<file path="config.mk">
export PLATFORM = asap7
export DESIGN_NAME = data_memory_bus_initiator
export DESIGN_NICKNAME = d
export VERILOG_FILES = /design/src/rtl/data_memory_bus_initiator.sv
export SDC_FILE = /design/constraint.sdc
export NUM_CORES = 1
export LEC_CHECK = 0
export BUFFER_PORTS_ARGS = -buffer_cell BUFx2_ASAP7_75t_R
export CAP_MARGIN = 5
export CORE_UTILIZATION = 48
export CORNER = BC
export DETAILED_ROUTE_END_ITERATION = 10
export PLACE_DENSITY = 0.83
export SYNTH_ARGS = -nofsm -noshare
export SYNTH_HDL_FRONTEND = slang
export SYNTH_SLANG_ARGS = --single-unit
</file>
<file path="constraint.sdc">
# times in ps, capacitances in fF
create_clock -name clock -period 600 [get_ports clock]
set_input_delay 120 -clock clock [delete_from_list [all_inputs] [get_ports clock]]
set_output_delay 120 -clock clock [all_outputs]
set_load 2 [all_outputs]
</file>
<file path="src/rtl/data_memory_bus_initiator.sv">
// data_memory_bus_initiator
//
// Initiator end of the core's data memory bus. It takes one load or store at a time from the
// execute stage and turns it into a word-lane bus request with byte enables. It holds that
// request through responder stalls, then returns aligned, sign- or zero-extended load data.
//
// Parameters
//   TIMEOUT_CYCLES   cycles allowed in REQ+RESP before the access is aborted with an error
//                    (0 disables the timeout)
//
// Build option
//   DATA_BUS_MISALIGN_CHECK_EN  when defined, misaligned half/word accesses complete at once
//                               with core_error and generate no bus activity
//
// Ports
//   clock, reset          rising-edge clock, asynchronous active-high reset
//   core_read/core_write  start a load/store (sampled when core_busy = 0)
//   core_address          byte address
//   core_write_data       right-justified store data
//   core_size             00 byte, 01 half, 10 word, 11 illegal
//   core_unsigned         zero-extend (1) or sign-extend (0) load data
//   core_read_data        extended load result, held until the next load completes
//   core_busy             transaction in flight (REQ or RESP)
//   core_done             one-cycle completion pulse
//   core_error            qualifies core_done: the access failed
//   bus_address           word-aligned request address
//   bus_write_data        lane-replicated store data
//   bus_byte_enable       active byte lanes
//   bus_read_enable       read request
//   bus_write_enable      write request
//   bus_wait_req          responder stall; request held while high
//   bus_read_data         read data word
//   bus_valid             read data valid

module data_memory_bus_initiator #(
  parameter int unsigned TIMEOUT_CYCLES = 0
) (
  input  logic        clock,
  input  logic        reset,
  input  logic        core_read,
  input  logic        core_write,
  input  logic [31:0] core_address,
  input  logic [31:0] core_write_data,
  input  logic [1:0]  core_size,
  input  logic        core_unsigned,
  output logic [31:0] core_read_data,
  output logic        core_busy,
  output logic        core_done,
  output logic        core_error,
  output logic [31:0] bus_address,
  output logic [31:0] bus_write_data,
  output logic [3:0]  bus_byte_enable,
  output logic        bus_read_enable,
  output logic        bus_write_enable,
  input  logic        bus_wait_req,
  input  logic [31:0] bus_read_data,
  input  logic        bus_valid
);

  // Counter only has to hold 0 .. TIMEOUT_CYCLES-1.
  localparam int unsigned CountW = (TIMEOUT_CYCLES > 1) ? $clog2(TIMEOUT_CYCLES) : 1;
  localparam logic [CountW-1:0] CountLast = CountW'(TIMEOUT_CYCLES - 1);

  typedef enum logic [1:0] {StIdle, StReq, StResp, StDone} state_e;

  state_e             state_q, state_d;
  logic [31:0]        addr_q, addr_d;
  logic [31:0]        wdata_q, wdata_d;
  logic [3:0]         be_q, be_d;
  logic               re_q, re_d;
  logic               we_q, we_d;
  logic [1:0]         offset_q, offset_d;
  logic [1:0]         size_q, size_d;
  logic               unsigned_q, unsigned_d;
  logic [31:0]        rdata_q, rdata_d;
  logic               error_q, error_d;
  logic [CountW-1:0]  count_q, count_d;

  // Request decode from the core side (only used in IDLE/DONE).
  logic        req_any;
  logic        misalign;
  logic        illegal;
  logic [3:0]  lane_be;
  logic [31:0] lane_wdata;
  logic [1:0]  lane_offset;

  // Load alignment and extension.
  logic [31:0] shifted;
  logic [31:0] load_ext;
  logic        timeout_hit;

  assign req_any = core_read | core_write;

`ifdef DATA_BUS_MISALIGN_CHECK_EN
  assign misalign = ((core_size == 2'b01) & core_address[0]) |
                    ((core_size == 2'b10) & (core_address[1:0] != 2'b00));
`else
  assign misalign = 1'b0;
`endif

  assign illegal = (core_read & core_write) | (core_size == 2'b11) | misalign;

  always_comb begin
    lane_be     = 4'b1111;
    lane_wdata  = core_write_data;
    lane_offset = 2'b00;
    case (core_size)
      2'b00: begin
        lane_be     = 4'b0001 << core_address[1:0];
        lane_wdata  = {4{core_write_data[7:0]}};
        lane_offset = core_address[1:0];
      end
      2'b01: begin
        // Halves select their lane pair from a[1] only; a[0] is ignored.
        lane_be     = core_address[1] ? 4'b1100 : 4'b0011;
        lane_wdata  = {2{core_write_data[15:0]}};
        lane_offset = {core_address[1], 1'b0};
      end
      default: begin
        lane_be     = 4'b1111;
        lane_wdata  = core_write_data;
        lane_offset = 2'b00;
      end
    endcase
  end

  always_comb begin
    shifted  = bus_read_data >> {offset_q, 3'b000};
    load_ext = shifted;
    case (size_q)
      2'b00: load_ext = unsigned_q ? {24'h0, shifted[7:0]} : {{24{shifted[7]}}, shifted[7:0]};
      2'b01: load_ext = unsigned_q ? {16'h0, shifted[15:0]}
                                   : {{16{shifted[15]}}, shifted[15:0]};
      default: load_ext = shifted;
    endcase
  end

  assign timeout_hit = (TIMEOUT_CYCLES != 0) && (count_q == CountLast);

  always_comb begin
    state_d    = state_q;
    addr_d     = addr_q;
    wdata_d    = wdata_q;
    be_d       = be_q;
    re_d       = re_q;
    we_d       = we_q;
    offset_d   = offset_q;
    size_d     = size_q;
    unsigned_d = unsigned_q;
    rdata_d    = rdata_q;
    error_d    = error_q;
    count_d    = count_q;

    unique case (state_q)
      StIdle, StDone: begin
        if (state_q == StDone) begin
          state_d = StIdle;
        end
        if (req_any) begin
          if (illegal) begin
            state_d = StDone;
            error_d = 1'b1;
          end else begin
            state_d    = StReq;
            error_d    = 1'b0;
            addr_d     = {core_address[31:2], 2'b00};
            wdata_d    = lane_wdata;
            be_d       = lane_be;
            re_d       = core_read;
            we_d       = core_write;
            offset_d   = lane_offset;
            size_d     = core_size;
            unsigned_d = core_unsigned;
            count_d    = '0;
          end
        end
      end

      StReq: begin
        if (!bus_wait_req && we_q) begin
          re_d    = 1'b0;
          we_d    = 1'b0;
          state_d = StDone;
        end else if (timeout_hit) begin
          // Abort wins over a read accepted in the final cycle: no budget is left for RESP.
          re_d    = 1'b0;
          we_d    = 1'b0;
          error_d = 1'b1;
          state_d = StDone;
        end else if (!bus_wait_req) begin
          re_d    = 1'b0;
          we_d    = 1'b0;
          count_d = count_q + CountW'(1);
          state_d = StResp;
        end else begin
          count_d = count_q + CountW'(1);
        end
      end

      StResp: begin
        if (bus_valid) begin
          rdata_d = load_ext;
          state_d = StDone;
        end else if (timeout_hit) begin
          error_d = 1'b1;
          state_d = StDone;
        end else begin
          count_d = count_q + CountW'(1);
        end
      end

      default: state_d = StIdle;
    endcase
  end

  always_ff @(posedge clock or posedge reset) begin
    if (reset) begin
      state_q    <= StIdle;
      addr_q     <= '0;
      wdata_q    <= '0;
      be_q       <= '0;
      re_q       <= 1'b0;
      we_q       <= 1'b0;
      offset_q   <= '0;
      size_q     <= '0;
      unsigned_q <= 1'b0;
      rdata_q    <= '0;
      error_q    <= 1'b0;
      count_q    <= '0;
    end else begin
      state_q    <= state_d;
      addr_q     <= addr_d;
      wdata_q    <= wdata_d;
      be_q       <= be_d;
      re_q       <= re_d;
      we_q       <= we_d;
      offset_q   <= offset_d;
      size_q     <= size_d;
      unsigned_q <= unsigned_d;
      rdata_q    <= rdata_d;
      error_q    <= error_d;
      count_q    <= count_d;
    end
  end

  assign core_read_data   = rdata_q;
  assign core_busy        = (state_q == StReq) || (state_q == StResp);
  assign core_done        = (state_q == StDone);
  assign core_error       = (state_q == StDone) && error_q;
  assign bus_address      = addr_q;
  assign bus_write_data   = wdata_q;
  assign bus_byte_enable  = be_q;
  assign bus_read_enable  = re_q;
  assign bus_write_enable = we_q;

endmodule
</file>
<file path="asap7_excerpts/config.mk">
# Excerpt of asap7/config.mk
# The design's config.mk overrides what is set with ?=.
export DONT_USE_CELLS          = *x1p*_ASAP7* *xp*_ASAP7*
export DONT_USE_CELLS          += SDF* ICG*
export MIN_ROUTING_LAYER       ?= M2
export MIN_CLK_ROUTING_LAYER   ?= M4
export MAX_ROUTING_LAYER       ?= M7
</file>
<file path="asap7_excerpts/tech.lef">
# Excerpt of asap7/lef/asap7_tech_1x_201209.lef
LAYER M2
  TYPE ROUTING ;
  DIRECTION HORIZONTAL ;
  WIDTH 0.018 ;
  PITCH 0.045 0.036 ;
END M2
LAYER M3
  TYPE ROUTING ;
  DIRECTION VERTICAL ;
  PITCH 0.036 ;
  WIDTH 0.018 ;
END M3
LAYER M4
  TYPE ROUTING ;
  DIRECTION HORIZONTAL ;
  PITCH 0.048 ;
  WIDTH 0.024 ;
END M4
LAYER M5
  TYPE ROUTING ;
  DIRECTION VERTICAL ;
  PITCH 0.048 ;
  WIDTH 0.024 ;
END M5
LAYER M6
  TYPE ROUTING ;
  DIRECTION HORIZONTAL ;
  PITCH 0.064 ;
  WIDTH 0.032 ;
END M6
LAYER M7
  TYPE ROUTING ;
  DIRECTION VERTICAL ;
  PITCH 0.064 ;
  WIDTH 0.032 ;
  TYPE ROUTING ;
  DIRECTION VERTICAL ;
END M7
# Excerpt of asap7/lef/asap7sc7p5t_28_R_1x_220121a.lef
SITE asap7sc7p5t
  CLASS CORE ;
  SIZE 0.054 BY 0.270 ;
END asap7sc7p5t
</file>
<file path="asap7_excerpts/setRC.tcl">
# Excerpt of asap7/setRC.tcl
# Resistance in kohm and capacitance in fF, per um of wire. Final timing uses extracted values instead.
set_layer_rc -layer M2 -resistance 4.62311E-02 -capacitance 1.84542E-01
set_layer_rc -layer M3 -resistance 3.63251E-02 -capacitance 1.53955E-01
set_layer_rc -layer M4 -resistance 2.03083E-02 -capacitance 1.89434E-01
set_layer_rc -layer M5 -resistance 1.93005E-02 -capacitance 1.71593E-01
set_layer_rc -layer M6 -resistance 1.18619E-02 -capacitance 1.76146E-01
set_layer_rc -layer M7 -resistance 1.25311E-02 -capacitance 1.47030E-01
set_wire_rc -signal -resistance 3.23151E-02 -capacitance 1.73323E-01
set_wire_rc -clock -resistance 5.13971E-02 -capacitance 1.44549E-01
</file>
<file path="asap7_excerpts/cells.lib">
/* Excerpt of the cell library that the flow read, with its values unchanged. It holds, for a
   selection of cell families, the type with the most instances after synthesis. Some cells of the
   worst setup path after synthesis are included. Some of that path's arcs have their delay table,
   with only the index points near the path's slews and loads. Where several tables fit an arc's
   edges, the slowest sets its delay; tables that set no delay on this path are left out. Units and
   nominal conditions, the same in each file, are given once. Other cells, attributes and tables are
   omitted. */
/* asap7/lib/NLDM/asap7sc7p5t_INVBUF_RVT_FF_nldm_220122.lib.gz */
library (asap7sc7p5t_INVBUF_RVT_FF_nldm_211120) {
  delay_model : table_lookup;
  capacitive_load_unit (1,ff);
  leakage_power_unit : "1pW";
  time_unit : "1ps";
  voltage_unit : "1V";
  input_threshold_pct_fall : 50;
  input_threshold_pct_rise : 50;
  nom_temperature : 0;
  nom_voltage : 0.77;
  output_threshold_pct_fall : 50;
  output_threshold_pct_rise : 50;
  slew_lower_threshold_pct_fall : 10;
  slew_lower_threshold_pct_rise : 10;
  slew_upper_threshold_pct_fall : 90;
  slew_upper_threshold_pct_rise : 90;
  operating_conditions (PVT_0P77V_0C) {
    process : 1;
    temperature : 0;
    voltage : 0.77;
  }
  lu_table_template (delay_template_7x7_x1) {
    variable_1 : input_net_transition;
    variable_2 : total_output_net_capacitance;
  }
  cell (BUFx3_ASAP7_75t_R) {
    area : 0.08748;
    pin (Y) {
      direction : output;
      function : "A";
      timing () {
        related_pin : "A";
        timing_sense : positive_unate;
        timing_type : combinational;
        cell_fall (delay_template_7x7_x1) {
          index_1 ("5, 10, 20, 40");
          index_2 ("2.88, 5.76, 11.52");
          values ( \
            "13.7857, 16.5021, 21.2998", \
            "15.4008, 18.1104, 22.91", \
            "18.4813, 21.196, 26.0084", \
            "23.1935, 26.0286, 30.9357" \
          );
        }
      }
    }
    pin (A) {
      direction : input;
      capacitance : 0.693513;
    }
  }
  cell (INVx1_ASAP7_75t_R) {
    area : 0.04374;
    leakage_power () {
      value : 32.6162;
    }
    pin (Y) {
      direction : output;
      function : "!A";
    }
    pin (A) {
      direction : input;
      capacitance : 0.683716;
    }
  }
}
/* asap7/lib/NLDM/asap7sc7p5t_OA_RVT_FF_nldm_211120.lib.gz */
library (asap7sc7p5t_OA_RVT_FF_nldm_211120) {
  lu_table_template (delay_template_7x7_x1) {
    variable_1 : input_net_transition;
    variable_2 : total_output_net_capacitance;
  }
  cell (OA21x2_ASAP7_75t_R) {
    area : 0.10206;
    leakage_power () {
      value : 118.393;
    }
    pin (Y) {
      direction : output;
      function : "(A1 * B) + (A2 * B)";
      timing () {
        related_pin : "B";
        timing_sense : positive_unate;
        timing_type : combinational;
        when : "(A1 * !A2)";
        cell_rise (delay_template_7x7_x1) {
          index_1 ("10, 20");
          index_2 ("1.44, 2.88");
          values ( \
            "17.1387, 19.688", \
            "18.9316, 21.4773" \
          );
        }
      }
    }
    pin (A1) {
      direction : input;
      capacitance : 0.618357;
    }
    pin (A2) {
      direction : input;
      capacitance : 0.64849;
    }
    pin (B) {
      direction : input;
      capacitance : 0.636321;
    }
  }
}
/* asap7/lib/NLDM/asap7sc7p5t_SIMPLE_RVT_FF_nldm_211120.lib.gz */
library (asap7sc7p5t_SIMPLE_RVT_FF_nldm_250407) {
  lu_table_template (delay_template_7x7) {
    variable_1 : input_net_transition;
    variable_2 : total_output_net_capacitance;
  }
  cell (NAND2x1_ASAP7_75t_R) {
    area : 0.08748;
    pin (Y) {
      direction : output;
      function : "(!A) + (!B)";
      timing () {
        related_pin : "B";
        timing_sense : negative_unate;
        timing_type : combinational;
        cell_rise (delay_template_7x7) {
          index_1 ("10, 20");
          index_2 ("0.72, 1.44");
          values ( \
            "7.80387, 9.91639", \
            "10.0462, 12.84" \
          );
        }
      }
    }
    pin (A) {
      direction : input;
      capacitance : 1.07898;
    }
    pin (B) {
      direction : input;
      capacitance : 1.08055;
    }
  }
  cell (OR3x1_ASAP7_75t_R) {
    area : 0.08748;
    pin (Y) {
      direction : output;
      function : "(A) + (B) + (C)";
      timing () {
        related_pin : "A";
        timing_sense : positive_unate;
        timing_type : combinational;
        cell_fall (delay_template_7x7) {
          index_1 ("5, 10, 20");
          index_2 ("0.72, 1.44");
          values ( \
            "17.9991, 20.5635", \
            "19.2306, 21.7854", \
            "22.079, 24.6317" \
          );
        }
      }
    }
    pin (A) {
      direction : input;
      capacitance : 0.653695;
    }
    pin (B) {
      direction : input;
      capacitance : 0.613187;
    }
    pin (C) {
      direction : input;
      capacitance : 0.646268;
    }
  }
  cell (XNOR2x2_ASAP7_75t_R) {
    area : 0.16038;
    pin (Y) {
      direction : output;
      function : "(A * B) + (!A * !B)";
      timing () {
        related_pin : "B";
        timing_sense : negative_unate;
        timing_type : combinational;
        when : "!A";
        cell_fall (delay_template_7x7) {
          index_1 ("5, 10");
          index_2 ("1.44, 2.88, 5.76");
          values ( \
            "24.56, 27.1547, 31.4057", \
            "25.7601, 28.3497, 32.6001" \
          );
        }
      }
    }
    pin (A) {
      direction : input;
      capacitance : 1.08224;
    }
    pin (B) {
      direction : input;
      capacitance : 1.01434;
    }
  }
}
/* asap7/lib/NLDM/asap7sc7p5t_SEQ_RVT_FF_nldm_220123.lib */
library (asap7sc7p5t_SEQ_RVT_FF_nldm_220123) {
  cell (DFFASRHQNx1_ASAP7_75t_R) {
    area : 0.37908;
    leakage_power () {
      value : 190.671;
    }
    pin (QN) {
      direction : output;
      function : "IQN";
    }
    pin (CLK) {
      direction : input;
      capacitance : 0.503152;
    }
    pin (D) {
      direction : input;
      capacitance : 0.623429;
    }
    pin (RESETN) {
      direction : input;
      capacitance : 0.802909;
    }
    pin (SETN) {
      direction : input;
      capacitance : 1.16446;
    }
    ff (IQN,IQNN) {
      clear : "!SETN";
      clocked_on : "CLK";
      next_state : "!D";
      preset : "!RESETN";
    }
  }
}
</file>
# The excerpt's cells in the synthesized netlist
# synth_cell_usage
lib_cell	n	area_um2
INVx1	118	5.161
DFFASRHQNx1	108	40.941
OA21x2	65	6.634
NAND2x1	45	3.937
OR3x1	16	1.400
BUFx3	8	0.700
XNOR2x2	1	0.160
other types (24)	272	27.877
all cells	633	86.809

# Cell delays on the worst setup path before layout
# OpenSTA, ideal clock, no wires.
# synth_launch
kind	input -> register
port_arrival_ps	120.0
# synth_arcs
lib_cell	arc	edge_in_out	input_slew_ps	load_cap_fF	cell_delay_ps
XNOR2x2	B -> Y	rise -> fall	0.0	4.77	28.7
OR3x1	A -> Y	fall -> fall	16.7	0.69	21.0
BUFx3	A -> Y	fall -> fall	8.5	6.57	18.3
BUFx3	A -> Y	fall -> fall	14.1	9.54	22.5
NAND2x1	B -> Y	fall -> rise	18.9	0.64	9.5
OA21x2	B -> Y	rise -> rise	12.9	0.62	16.2
# synth_capture
t_arrival_ps	236.3
required_time_ps	585.3
path_slack_ps	349.0

==> run summary <==
STA puts the critical path data required time at 637 ps. The post-synthesis cell count was 633. Sorting the synthesized cells by area gives the leading types as DFFASRHQNx1_ASAP7_75t_R 47%, OA21x2_ASAP7_75t_R 7.6%, INVx1_ASAP7_75t_R 5.9%.

Per-cell via count in the routed design: 6.57. After global routing the overflow that remains totals 0. Power spread over the standard cell area amounts to 14400 mW/mm^2. Counting flops and latches in the post-synthesis netlist gives 108.

The run gives 86.8 sq um as the combined area of all synthesized cells. Net switching is 39.5% of the power. Register-to-register path setup slack: 275 ps.

The cell type with the largest total area after synthesis was DFFASRHQNx1_ASAP7_75t_R. 210 I/O pins were placed. The run gives 6717 as the overall via count from detail_route.

In this run, post-CTS hold repair placed 0 buffers. The placed cell count was 1006. For the number of standard-cell rows in the floorplan, the log shows 49.

In the synthesized netlist, the cells that appear most often are 118 x INVx1_ASAP7_75t_R, 108 x DFFASRHQNx1_ASAP7_75t_R, 65 x OA21x2_ASAP7_75t_R, 46 x OR2x2_ASAP7_75t_R, 45 x NAND2x1_ASAP7_75t_R. After detailed routing, the average wire length per cell comes to 1.95 um. The count of H-tree levels built during CTS was 3. The end point of the most critical hold path was core_read_data[30]. Of the total power, combinational logic draws 52.8%.

For this configuration, the core starts out at a cell density of 49.0%. The first routing iteration left 190 violations. The signal on the critical path passes through BUFx2 > AND2x2 > NOR3x2 > BUFx3 > AND3x1 > AO21x1. The logs give 6257 for the number of global-route vias before repair and 3.14 mm for the global-route wire length before repair. The clock arrives with 3.53 ps of skew.

In the synthesized netlist the dominant register cell turns out to be DFFASRHQNx1_ASAP7_75t_R. Startpoint of the most critical hold path: core_read_data[30]. The tools report the maximum operating frequency as 2870 MHz. The tightest hold path in the finished design has a slack of 38.6 ps. Latest clock arrival within the worst-skew pair: 50 ps. The logs give 0 for the DRC violation count after routing and 1024 for the net count reported at finish. The total area inside the core boundary comes to 177 sq um.

After routing, the total negative slack on setup checks comes to 0 ps. Slowest stage cell on the critical path: NOR3x2_ASAP7_75t_R. The clock drives 108 sinks. The highest ir drop seen on vdd is 2890 uV, and the relative contribution of the clock network to total power is 10.2%. The post-route netlist has 43.2% of its cells at a drive strength greater than 1. Counting distinct cell types in the post-synthesis netlist gives 31. Sequential elements use 47.2% of the synthesized area. The number of buffers inserted by post-CTS setup repair is 0, and the max-slew violation total from the final report is 0. Input and output buffers added on the ports amount to 207. The switching power is 0.614 mW, and the register clock-pin slew on the reported worst setup and hold paths is 24 ps.

STA classifies the critical path endpoint as a flop. The worst hold path belongs to the class flop to flop. Yosys instantiated no cell more often than INVx1_ASAP7_75t_R. The top cell type by area accounts for 47.2% of the synthesized area.

The run finished with clean final reports. For this block, the routed nets add up to 1.99 mm of wire. The highest net fanout along the worst path was 52; the die extent in x was 15.4 um.

Of all flip-flops after synthesis, the portion carrying an async set or reset was 100%. The run gives 109 as the pin count of the biggest net entering global routing. TritonCTS built the clock tree. Clock tree synthesis selected as its root buffer the cell BUFx4_ASAP7_75t_R. Counting along the longest clock path gives a buffer depth of 2. In this run the critical register-to-register path is launched from offset_q[0]. The type of the setup path with the least slack was input pin to flop. The number of gates resized after CTS was 0. Post-synthesis average cell area: 0.137 sq um.

The run gives 0 as the final number of setup-violating endpoints. The area of all placed cells without fillers is 108 sq um, and the max-capacitance violation count is 0. The number of warnings reported in the yosys synthesis log was 1.

The post-synthesis to final-layout area growth is 24.7%, and the internal power consumption is 0.942 mW. The cell area reported after detailed placement was 106 sq um; the overall die area was 239 sq um. The detail route stage leaves a number of antenna-violating nets equal to 0. The logs give 9 for the total clock buffers created by CTS and 0 for the number of hold violations in the final report.

On the worst path, the slowest cell contributes a delay of 55 ps. Routability-driven placement finished with a final weighted congestion of 0.600. STA puts the critical path data arrival time at 386 ps. The count of antenna diodes in the layout was 0; the die height was 15.4 um. The tools report the fill cell instance count of the final layout as 981. At the pin with the least slew margin, the transition time is 237 ps.

The endpoint of the lowest-slack register-to-register path was core_read_data[23]. The wire-length estimate of the detail-placed layout is 1.49 mm. The cell depth of the worst hold path works out to 1. The number of standard cells in the final layout excluding fillers came out at 1022.

After layout, the minimum clock period comes to 349 ps. Number of iterations in the first detailed-routing pass: 4. Setup repair after global routing left no endpoint under its margin.

The worst-case headroom to the max-slew limit came out at 25.8%. Startpoint type of the worst setup path: an input pin. Across every metal layer, demand over resource in global routing totals 10.1%. The analysis attributes to cell leakage a power of 53.6 nW. For the worst flop-to-flop path, the logic depth is 4. Of the available clock period, the critical path in the final layout requires 58.2%. In this run, flip-flops and latches consume 37.0% of the power.
-- power groups by stage --
| stage | Clock [mW] | Sequential [mW] | Combinational [mW] |
|---|---|---|---|
| floorplan | 0 | 0.559 | 0.656 |
| global placement | 0 | 0.583 | 0.817 |
| detailed placement | 0 | 0.584 | 0.824 |
| CTS | 0.159 | 0.576 | 0.825 |
| global route | 0.167 | 0.584 | 0.859 |
| finish | 0.158 | 0.576 | 0.822 |
-- through the flow --
step	power (mW)	util [%]	setup slack, ps
CTS	1.56	61.1	266
floorplan	1.21	-	281
detailed placement	1.41	59.8	212
global placement	1.40	59.8	212
finish	1.56	61.1	251
global route	1.61	61.1	250
-- registers in the layout (all words and copies together) (netlist names), 2 cells and up --
name	count
size_q	2
offset_q	2
bus_write_data	32
core_read_data	32
state_q	2
bus_byte_enable	4
bus_address	30
-- cell families after synthesis --
family	synth area share [%]
compound gates	25.9
buf+inv	10.5
simple gates	15.7
flops	47.2
xor+xnor	0.369
other cells	0.101
fa+ha+maj	0.151
-- area by class of cell --
cell class	count	area, sq um	area share (%)
tie cells	110	4.81	4.45
repair buffers	211	15.5	14.3
well taps	98	2.86	2.64
clock inverters	6	1.05	0.970
multi-input cells	360	36.7	33.9
inverters	119	5.23	4.84
clock buffers	10	1.15	1.06
flip-flops and latches	108	40.9	37.8
-- worst max-delay path: cells and delay by family --
family          cells  cell delay (ps)
simple gates        3              121
buf+inv             2               99
compound gates      1               12
-- cells in the final DEF, fill, tap and decap left out, drive strengths merged, types with 2 or more instances in the layout --
cell,netlist,final
NOR2,5,5
CKINVDC,0,2
AND3,5,5
OR4,4,4
AND2,30,30
INV,119,123
AO22,9,9
OR2,46,46
BUF,44,221
AO21,44,44
AOI22,24,24
AOI21,34,34
OA21,65,65
DFFASRHQN,108,108
AO221,2,2
TIELO,1,2
NAND2,45,45
TIEHI,1,108
OR3,16,16
OA211,24,24
-- metal layers --
layer	vias up	routed length (um)	global-route usage (%)
M1	2497	-	-
M7	-	0	0
M5	0	96	3.51
M6	0	0	0
M3	509	929	18.7
M2	3593	681	22.9
M4	118	280	4.83
-- worst max path at each step --
| stage | slack, ps | to | from | depth (start not counted) |
|---|---|---|---|---|
| 2_1_floorplan | 281 | bus_address[10] | reset | 1 |
| 3_3_place_gp | 212 | offset_q[0] | core_size[1] | 6 |
| 3_5_place_dp | 212 | offset_q[0] | core_size[1] | 6 |
| 4_1_cts | 266 | offset_q[0] | core_size[1] | 6 |
| 5_1_grt | 250 | offset_q[0] | core_size[1] | 6 |
| 6_report | 251 | offset_q[0] | core_size[1] | 6 |
Note: power is estimated with default switching activity, not from simulation.
